## config.mk

```make
export PLATFORM = asap7
export DESIGN_NAME = somador_completo
export DESIGN_NICKNAME = d
export VERILOG_FILES = /design/src/rtl/somador_completo_pkg.sv /design/src/rtl/somador_completo_bit.sv /design/src/rtl/somador_completo.sv
export SDC_FILE = /design/constraint.sdc
export NUM_CORES = 1
export LEC_CHECK = 0
export ABC_AREA = 1
export BUFFER_PORTS_ARGS = -buffer_cell BUFx2_ASAP7_75t_R
export CAP_MARGIN = 25
export CORE_AREA = 2 2 6.1 6.3
export CORNER = TC
export CTS_CLUSTER_DIAMETER = 30
export DETAILED_ROUTE_END_ITERATION = 8
export DIE_AREA = 0 0 8.1 8.3
export PLACE_DENSITY_LB_ADDON = 0.08
export SYNTH_ARGS = -nofsm -noshare
export SYNTH_HDL_FRONTEND = slang
export SYNTH_SLANG_ARGS = --single-unit
export TNS_END_PERCENT = 20
```

## constraint.sdc

```tcl
# times in ps, capacitances in fF
create_clock -name clk -period 120 [get_ports clk]
set_input_delay 6 -clock clk [delete_from_list [all_inputs] [get_ports clk]]
set_output_delay 6 -clock clk [all_outputs]
set_load 3 [all_outputs]
```

## src/rtl/somador_completo_pkg.sv

```systemverilog
// Shared constants and helpers for the registered ripple-carry adder.
// Imported by the top level.
package somador_completo_pkg;

    localparam int DEF_WIDTH = 1;

    // Signed overflow from the carries into and out of the MSB.
    function automatic logic ovf_of(input logic c_msb_in, input logic c_msb_out);
        return c_msb_in ^ c_msb_out;
    endfunction

endpackage

```

## src/rtl/somador_completo_bit.sv

```systemverilog
// Combinational 1-bit full-adder cell.
// Chained by the top level to form the ripple-carry adder.
module somador_completo_bit (
    input  logic a,
    input  logic b,
    input  logic cin,
    output logic s,
    output logic cout
);

    logic p;

    assign p    = a ^ b;
    assign s    = p ^ cin;
    assign cout = (a & b) | (cin & p);

endmodule

```

## src/rtl/somador_completo.sv

```systemverilog
// Registered full adder: {cout, s} = a + b + cin with signed overflow.
// Ripple chain of 1-bit cells; results captured on the rising clock edge.
module somador_completo
    import somador_completo_pkg::*;
#(
    parameter int WIDTH = DEF_WIDTH
) (
    input  logic             clk,
    input  logic             rst,
    input  logic             en,
    input  logic [WIDTH-1:0] a,
    input  logic [WIDTH-1:0] b,
    input  logic             cin,
    output logic [WIDTH-1:0] s,
    output logic             cout,
    output logic             ovf
);

    logic [WIDTH:0]   c;
    logic [WIDTH-1:0] sum;

    logic [WIDTH-1:0] s_d, s_q;
    logic             cout_d, cout_q;
    logic             ovf_d, ovf_q;

    assign c[0] = cin;

    for (genvar i = 0; i < WIDTH; i++) begin : g_cell
        somador_completo_bit u_bit (
            .a   (a[i]),
            .b   (b[i]),
            .cin (c[i]),
            .s   (sum[i]),
            .cout(c[i+1])
        );
    end

    // Load the fresh sum when enabled, otherwise hold the registered result.
    always_comb begin
        s_d    = s_q;
        cout_d = cout_q;
        ovf_d  = ovf_q;
        if (en) begin
            s_d    = sum;
            cout_d = c[WIDTH];
            ovf_d  = ovf_of(c[WIDTH-1], c[WIDTH]);
        end
    end

    // Output registers with synchronous reset taking priority over enable.
    always_ff @(posedge clk) begin
        if (rst) begin
            s_q    <= '0;
            cout_q <= 1'b0;
            ovf_q  <= 1'b0;
        end else begin
            s_q    <= s_d;
            cout_q <= cout_d;
            ovf_q  <= ovf_d;
        end
    end

    assign s    = s_q;
    assign cout = cout_q;
    assign ovf  = ovf_q;

endmodule

```

After elaboration in Yosys (flattened, before gate mapping)
Cells that the tools add are included.
W data, S select, Z words.
- bitwise logic cells: 6
- operator list (operator ; count):
    $xor A1 B1 Y1 ; 3
    $and A1 B1 Y1 ; 2
    $or A1 B1 Y1 ; 1
- register bits: 3
- input port bits: 6
- output and inout bits: 3
- word-level logic and storage cells: 9

Logic depth before layout (Yosys ltp)
Gate-level depths: netlist of run 1.
- depth in word-level cells: 4
- mapped depth: 4
- gate-level depth less buffers: 4

By module
From an unflattened synthesis of run 1, not the netlist that was laid out.
- cells, all modules: 20
- area, all modules: 2.683 um^2
- modules (own cells, without submodules) (module ; times used ; cells an instance ; area each (um^2) ; sequential area each (um^2)):
    somador_completo ; 1 ; 17 ; 2.333 ; 0.875
    somador_completo_bit ; 1 ; 3 ; 0.350 ; 0.000

Worst setup path before layout of run 1
Ideal clock, no wire load.
- path kind: flip-flop to flip-flop
- start: reg, netlist name s
- end: reg s_q (netlist: s)
- setup time: 21.0 ps
- arrival time: 84.7 ps
- required time: 99.0 ps
- path slack: 14.3 ps
- stages on the path, launching flop included: 3
- buffers on the path: 0
- clock period less this slack: 105.7 ps
- path through: DFFHQNx1 > AO21x1 > AOI21x1
- RTL lines (what ; line ; RTL):
    end signal: assignment ; somador_completo.sv:53 ; s_q <= '0;
    end signal: assignment ; somador_completo.sv:57 ; s_q <= s_d;
    end: declaration ; somador_completo.sv:22 ; logic [WIDTH-1:0] s_d, s_q;

Worst setup path in the final report of run 1
- start: reg ovf_q (netlist: ovf)
- end: out ovf
- RTL lines (what ; line ; RTL):
    start: declaration ; somador_completo.sv:24 ; logic ovf_d, ovf_q;
    start signal: assignment ; somador_completo.sv:59 ; ovf_q <= ovf_d;
    end: declaration ; somador_completo.sv:16 ; output logic ovf
No word-level cell between the ends.

==> results of run 1 <==
state kept, by name, summed over array words and instances, names as in the netlist:
| name | count |
|---|---|
| s | 1 |
| cout | 1 |
| ovf | 1 |
tightest hold or removal path: stages:
cell and delay (ps):
BUFx2_ASAP7_75t_R 13, BUFx2_ASAP7_75t_R 22, AOI21x1_ASAP7_75t_R 12
cells in the mapped netlist, drive strengths merged:
| master | n | area (sq um) |
|---|---|---|
| AOI21 | 4 | 0.467 |
| NOR2 | 1 | 0.0875 |
| INV | 6 | 0.306 |
| AO21 | 3 | 0.262 |
| FA | 1 | 0.204 |
| NAND3 | 1 | 0.160 |
| DFFHQN | 3 | 0.875 |
per-layer routing:
| layer | GRT usage | part of all wire | wire length (microns) | up-vias |
|---|---|---|---|---|
| M3 | 0.0172 | 0.36 | 20 | 15 |
| M1 | - | - | - | 88 |
| M4 | 0.00720 | 0.16 | 9 | 5 |
| M2 | 0.0202 | 0.34 | 19 | 90 |
| M7 | 0 | 0 | 0 | - |
| M5 | 0.0218 | 0.13 | 7 | 0 |
| M6 | 0 | 0 | 0 | 0 |
cell type report:
type                       instances  share of cell area
inverter                           6              0.0684
clock buffer                       4              0.0651
sequential                         3               0.195
multi-input combinational         10               0.264
tap                               30               0.195
timing repair buffer              12               0.212
power by group through the flow:
stage	sequential, W	clock, W	combinational (W)
6_report	0.0000338	0.0000485	0.0000237
2_1_floorplan	0.0000342	0	0.0000117
3_5_place_dp	0.0000344	0	0.0000221
3_3_place_gp	0.0000343	0	0.0000221
5_1_grt	0.0000339	0.0000516	0.0000252
4_1_cts	0.0000338	0.0000498	0.0000242
cells by family after synthesis:
| group | after synthesis | share of synthesized area |
|---|---|---|
| buf+inv | 6 | 0.130 |
| flops | 3 | 0.370 |
| simple gates | 2 | 0.105 |
| compound gates | 7 | 0.309 |
| fa+ha+maj | 1 | 0.0864 |
repair_timing:
item | 4_1_cts | 5_1_grt
hold endpoints to repair | 3 | 0
gates resized for setup | 3 | 0
setup buffers | 0 | 0
hold buffers | 2 | 0
endpoints found under the setup margin | 3 | 3
worst min path at each step:
stage / to / cells past startpoint / from
finish: cout / 3 / en
global route: cout / 3 / en
CTS: cout / 3 / en
detailed placement: cout / 2 / en
global placement: s / 2 / en
floorplan: cout / 1 / en
per-stage QoR:
stage | setup WS [ps] | hold slack, ps
6_report | -5.59 | 7.37
5_1_grt | -9.80 | 6.82
4_1_cts | -7.47 | 6.68
3_5_place_dp | 9.79 | 29.1
3_3_place_gp | 10.7 | 28.4
2_1_floorplan | 14.3 | 2.47
==> summary.md, run 1 <==
The run finished, with violations left. The final reports fail on negative setup slack. After detailed routing, the number of vias per cell comes to 3.05. For the pin with the worst max-slew slack, the measured transition is 42.1 ps. The switching share of power is 0.271.

Initial standard-cell utilization of the core: 0.146. In the layout the commonest cells are 11 x BUFx2_ASAP7_75t_R, 5 x INVx1_ASAP7_75t_R, 5 x BUFx3_ASAP7_75t_R. 9 I/O pins were placed.

The count of buffering cells on the critical path with inverters included was 2. The critical path start-end classification was reg -> out. Number of buffers created by CTS: 3. Clock-pin slew was measured on the worst setup and hold paths at 10 ps. The number of H-tree levels was 1; the count of antenna diodes in the layout was 0.

The post-synthesis net count is 26. The most critical setup path has its startpoint at ovf. After synthesis, the netlist uses 8 different library cells. The tools report the first-pass GRT wire length as 94 microns.

Proportion of layout cells with a drive suffix above 1: 0.486. The total via count after detailed routing was 198; the post-route fraction of the period consumed by the critical path was 1.05. For the worst flop-to-flop path, the logic depth is 2. The delay of the slowest critical-path stage was 52 ps. The antenna violation net count after detailed routing is 0, and the worst clock skew is 0 ps.

Setup repair after global routing could not meet its margin everywhere. The clock passes through at most 2 buffers. From synthesis to final layout, the design area changed by 89.5%. The tools report the part of the power in combinational logic as 0.223. Core region area: 16.2 sq um. Most common cell after layout, fill and taps aside: BUFx2_ASAP7_75t_R. Dividing the detail-routed wire length by the instance count gives 0.862 microns. The capture point of the worst path is ovf.

The number of warnings reported in the yosys synthesis log was 1. Clock tree synthesis selected as its root buffer the cell BUFx2_ASAP7_75t_R. The start of the worst register-to-register path was s. The smallest clock period supported by the final layout is computed as 126 ps. The number of synthesized register bits is 3, and the instance count after placement with tap cells included is 59.

The logs give 114 ps for the critical path required time and 0.458 for the power share of the clock group. Traced cell by cell, the critical path runs through INVx1, BUFx3. The tools report the sequential group share of total power as 0.319. The mean area per synthesized cell is 0.124 sq um, and the placed standard-cell area is 3.99 sq um. The class of the worst hold path was in -> reg.

Broken down by cell family, the worst path's largest delay share belongs to flip-flops. Data on the critical path arrives at its endpoint at 120 ps. Detailed placement finished with a half-perimeter wire length of 53 microns.

The finished layout holds 65 standard cells, fillers aside. The die outline width works out to 8.10 microns. Setup violations remaining at the end of the flow were counted as 3. Synthesis produced a netlist whose cell count is 19. After routing the design area is 4.48 sq um. The leakage component of the power was 2.94 nW; the number of remaining DRC errors was 0. Number of clock sinks seen by CTS: 3.

The sort of element at the end of the critical path was an output port. The number of pins with negative max-slew slack in the final report is 0, and the critical-path maximum fanout is 2. Summed over all failing endpoints, the final setup total negative slack is -15.8 ps. The die covers 67.2 sq um.

The area taken by flip-flops and latches is 0.875 sq um. The headroom to the max-slew limit was 0.868. The number of rows in the core area was 15.

The total wire length came out at 56 microns. Highest-delay cell along the critical path: DFFHQNx1_ASAP7_75t_R. The total global-route track usage was 0.0128; the number of nets in the final layout was 43.

The count of buffers added on input and output ports is 8. The worst register-to-register path has a setup slack of 15 ps. Power spread over the standard cell area amounts to 23700 nW/um^2. Switching power: 0.0000287 W. The run gives 3.72 mV as the worst supply voltage drop on vdd. The internal power of the cells totals 0.0000773 W.

Proportion of synthesized chip area in sequential cells: 0.370. Y dimension of the die: 8.30 microns. The endpoint of the worst-slack reg-to-reg timing path was s. The tools report the final cell utilization of the core as 0.277. TritonCTS built the clock tree. Summing internal, switching and leakage power gives 0.000106 W. The critical path runs through a total of 2 cells. The final number of hold-violating endpoints was 0; the routability-driven placement congestion ratio was 0.475. The logs give 221 for the via count of the first global-routing pass and 0 for the total grt overflow. At the later pin of the worst-skew pair, clock insertion delay measures 34 ps. The first detailed-routing pass took 2 iterations. The cell area that synthesis handed to floorplanning was 2.36 sq um. The pin count of the biggest net entering global routing came out at 5.

The multi-input combinational cells in the finished layout cover a total of 1.18 sq um. The smallest setup slack after layout came out at -5.59 ps. Static timing analysis puts the maximum clock frequency at 7960 MHz. After filler insertion, the fill cell instance count of the layout stands at 80. The kind of launch point of the worst setup path was a register.

The DRC marker count from the first detailed-route iteration is 1. For the number of maximum-capacitance violations, the log shows 0.
(Power assumes the default switching activity.)
==> run 2, diff against run 1 <==
- ABC_AREA: 1 -> 0
==> summary.md, run 2 <==
The largest total area in the synthesized netlist belongs to DFFHQNx1_ASAP7_75t_R. The count of antenna diodes in the layout is 0 (unchanged). The tools report the worst supply voltage drop on vdd as 3.91 mV (+5.1%). The critical path is of the reg -> out type.

The post-route fraction of the period consumed by the critical path was 1.03 (-0.0160); the number of buffers created by CTS was 3 (unchanged). For the total via count after detailed routing, the log shows 202 (+2.0%). The number of remaining DRC errors came out at 0 (unchanged). After synthesis, the most frequently instantiated cells are 7 x INVx1_ASAP7_75t_R, 4 x OA211x2_ASAP7_75t_R, 3 x DFFHQNx1_ASAP7_75t_R, 2 x NAND2x1_ASAP7_75t_R. The data arrival time of the worst path is 118 ps (-2 ps), and the total global-route track usage is 0.0128 (about the same). The sort of element at the end of the critical path was an output port. For the clock insertion delay at the later pin of the skew report, the log shows 34 ps (about the same).

The port buffer count was 8 (unchanged); the part of the power in combinational logic was 0.240 (+0.017). In the layout the commonest cells are 9 x BUFx2_ASAP7_75t_R, 7 x BUFx3_ASAP7_75t_R, 6 x INVx1_ASAP7_75t_R. Cell internal power dissipation: 0.0000790 W (+2.2%). The logs give 0 (-1) for the DRC marker count from the first detailed-route iteration and 19 microns (-5.0%) for the M3 wire length. The die outline width was 8.10 microns (unchanged); the cell area after layout was 4.59 sq um (+2.6%).

Proportion of layout cells with a drive suffix above 1: 0.629 (+0.143). The run gives 15 (unchanged) as the number of rows in the core area. The signal on the critical path passes through INVx1, BUFx3. The pin count of the biggest net entering global routing was 8 (+3); the distinct cell type count of the synthesized netlist was 7 (-1). The total iterations of the first detailed-routing run was 1 (-1).

The depth of the most critical reg-to-reg path was 4 (+2); the minimum hold slack was 2.63 ps (-4.73 ps). The fraction of synthesized cell area taken by the top area cell type came out at 0.359 (-0.0111). The logs give 0.864 (-0.00496) for the headroom to the max-slew limit and 23 microns (+21%) for the sum of routed wire segments on M2.

Following the worst setup path forward leads to its endpoint at s. The maximum buffer depth of the clock tree is 2 (unchanged), and the delay of the slowest critical-path stage is 47 ps (-5 ps). Average wire length per cell after detail routing: 0.862 microns (unchanged). For the fmax, the log shows 8090 MHz (+1.6%).

Power share of the clock group: 0.448 (-0.010). The post-synthesis net count was 26 (unchanged). The number of pins with negative max-slew slack in the final report is 0 (unchanged). The switching power was 0.0000282 W (-1.8%); the initial standard-cell utilization of the core was 0.150 (+0.00451). The tools report the proportion of synthesized chip area in sequential cells as 0.359 (-0.0111). The tools report the number of nets in the final layout as 43 (unchanged). The transition at the pin with the smallest max-transition slack works out to 43.7 ps (+1.59 ps). The class of the worst hold path was in -> reg. The tools report the library cell used as clock root buffer as BUFx2_ASAP7_75t_R.

For the critical path required time, the log shows 114 ps (about the same). Clock transition at the register clock pins on the worst setup and hold paths after CTS: 9 ps (about the same). By area the synthesized netlist is led by DFFHQNx1_ASAP7_75t_R 36%, OA211x2_ASAP7_75t_R 19%, INVx1_ASAP7_75t_R 13%. The final HPWL from detailed placement came out at 51.5 microns (-2.8%).

For the leakage component of the power, the log shows 3.20 nW (+9.1%). The vias per cell is 3.11 (+2.0%). The die outline area was 67.2 sq um (unchanged).

The smallest setup slack after layout was -3.66 ps (+1.93 ps); the final cell utilization of the core was 0.284 (+0.00721). The antenna violation net count after detailed routing came out at 0 (unchanged). The run finished, with violations left. Top flip-flop cell by instance count after synthesis: DFFHQNx1_ASAP7_75t_R. The routability-driven placement congestion ratio came out at 0.484 (+1.9%).

Switching share of power: 0.263 (-0.00773). The cell with the most instances after synthesis is INVx1_ASAP7_75t_R. For the sum of M4 wire segment lengths after detailed routing, the log shows 6 microns (-33%).

The number of warnings reported in the yosys synthesis log was 1 (unchanged). The run gives 0 (-2) as the number of buffers added to fix hold violations after cts. The tools report the via count of the first global-routing pass as 227 (+2.7%). The critical-path maximum fanout came out at 2 (unchanged). The number of cells produced by synthesis was 19 (unchanged); the minimum clock period was 124 ps (-1.93 ps). The logs give -19.3 ps (-29.1 ps) for the worst setup slack after placement and 88 (+10%) for the number of filler instances in the final layout. The mean area per synthesized cell is 0.128 sq um (+3.1%).

Final number of hold-violating endpoints: 0 (unchanged). The post-synthesis to final-layout area growth was 88.6%; the first-pass GRT wire length was 95 microns (+1.1%). The final reports fail on negative setup slack. The power density relative to cell area is 23300 nW/um^2 (-1.5%), and the netlist area before placement is 2.44 sq um (+3.1%). The worst setup path is launched from a register. TritonCTS built the clock tree. For the total grt overflow, the log shows 0 (unchanged).

Worst-case register-to-register setup slack: 2 ps (-13 ps). The most common cell after layout, fill and taps aside is BUFx2_ASAP7_75t_R. The run gives 3 (unchanged) as the number of clock sinks seen by CTS.

The number of synthesized register bits was 3 (unchanged). The run gives 0 (unchanged) as the number of maximum-capacitance violations. The number of H-tree levels came out at 1 (unchanged).

Setup repair after global routing could not meet its margin everywhere. The tools report the total wire length as 56 microns (unchanged). The I/O pin count was 9 (unchanged).

The total power consumption of the routed design is 0.000107 W (+1.1%), and the core region area is 16.2 sq um (unchanged). The tools report the endpoint of the worst-slack reg-to-reg timing path as ovf. The placed standard-cell area was 4.17 sq um (+4.4%); the share of synthesized flip-flops with an asynchronous set or reset was 0 (unchanged).

The most critical setup path has its startpoint at s. The worst clock skew was 0 ps (unchanged). The highest-delay cell along the critical path was DFFHQNx1_ASAP7_75t_R. The y dimension of the die was 8.30 microns (unchanged); the sequential group share of total power was 0.312 (-0.007). In this run the critical register-to-register path is launched from ovf.

The total setup violations reported at the end of the flow was 3 (unchanged).
[run 2: cell types whose count changed after synthesis, moves of 2 or more]
cell                 previous run  this run
AO21x1_ASAP7_75t_R              3         0
OA211x2_ASAP7_75t_R             0         4
AOI21x1_ASAP7_75t_R             4         0
INVx1_ASAP7_75t_R               5         7
NAND2x1_ASAP7_75t_R             0         2
[run 2: power groups by stage]
stage / Sequential (W) / Combinational, W / Clock, W
after floorplan: 0.0000340 / 0.0000136 / 0
after global placement: 0.0000340 / 0.0000244 / 0
after detailed placement: 0.0000340 / 0.0000245 / 0
after CTS: 0.0000334 / 0.0000262 / 0.0000489
after global routing: 0.0000335 / 0.0000271 / 0.0000516
final: 0.0000334 / 0.0000257 / 0.0000481
[run 2: area by class of cell]
class	instances	area (sq um)	area share
Inverter	7	0.321	0.0698
Timing Repair Buffer	12	0.977	0.213
Multi-Input combinational cell	9	1.25	0.273
Clock buffer	4	0.292	0.0635
Tap cell	30	0.875	0.190
Sequential cell	3	0.875	0.190
[run 2: kinds of logic (layout without fill, tap and decap cells)]
family          count (synthesis)  in the layout  share of synthesized area
compound gates                  5              5                      0.240
fa+ha+maj                       1              1                     0.0838
buf+inv                         7             23                      0.126
flops                           3              3                      0.359
simple gates                    3              3                      0.192
[run 2: what timing repair did]
action                                  4_1_cts  5_1_grt
resized for setup                             3        0
endpoints found under the setup margin        3        4
setup buffers                                 1        0
pin swaps                                     1        0
[run 2: how the worst min path moves through the flow]
stage,start,end,slack [ps],cells past startpoint
floorplan,en,ovf,23,2
global placement,rst,ovf,46,4
detailed placement,rst,ovf,45,4
CTS,rst,ovf,3,4
global route,rst,ovf,4,4
finish,rst,ovf,3,4
[run 2: layer usage]
metal | part of all wire | GRT usage | vias to the layer above
M5 | 0.11 | 0.0193 | 0
M6 | 0 | 0 | 0
M7 | 0 | 0 | -
M4 | 0.11 | 0.00900 | 5
M3 | 0.34 | 0.0162 | 12
M1 | - | - | 88
M2 | 0.41 | 0.0218 | 97
[run 2: critical path: cells and delay by family, from the launching register on]
family	cells	cell delay, ps
flops	1	47
buf+inv	2	37
[run 2: per-stage QoR]
stage               TNS (ps)  instances
floorplan                  0         19
global placement       -19.1         60
detailed placement     -20.3         60
CTS                    -13.2         65
global route           -25.4         65
finish                 -9.36         65
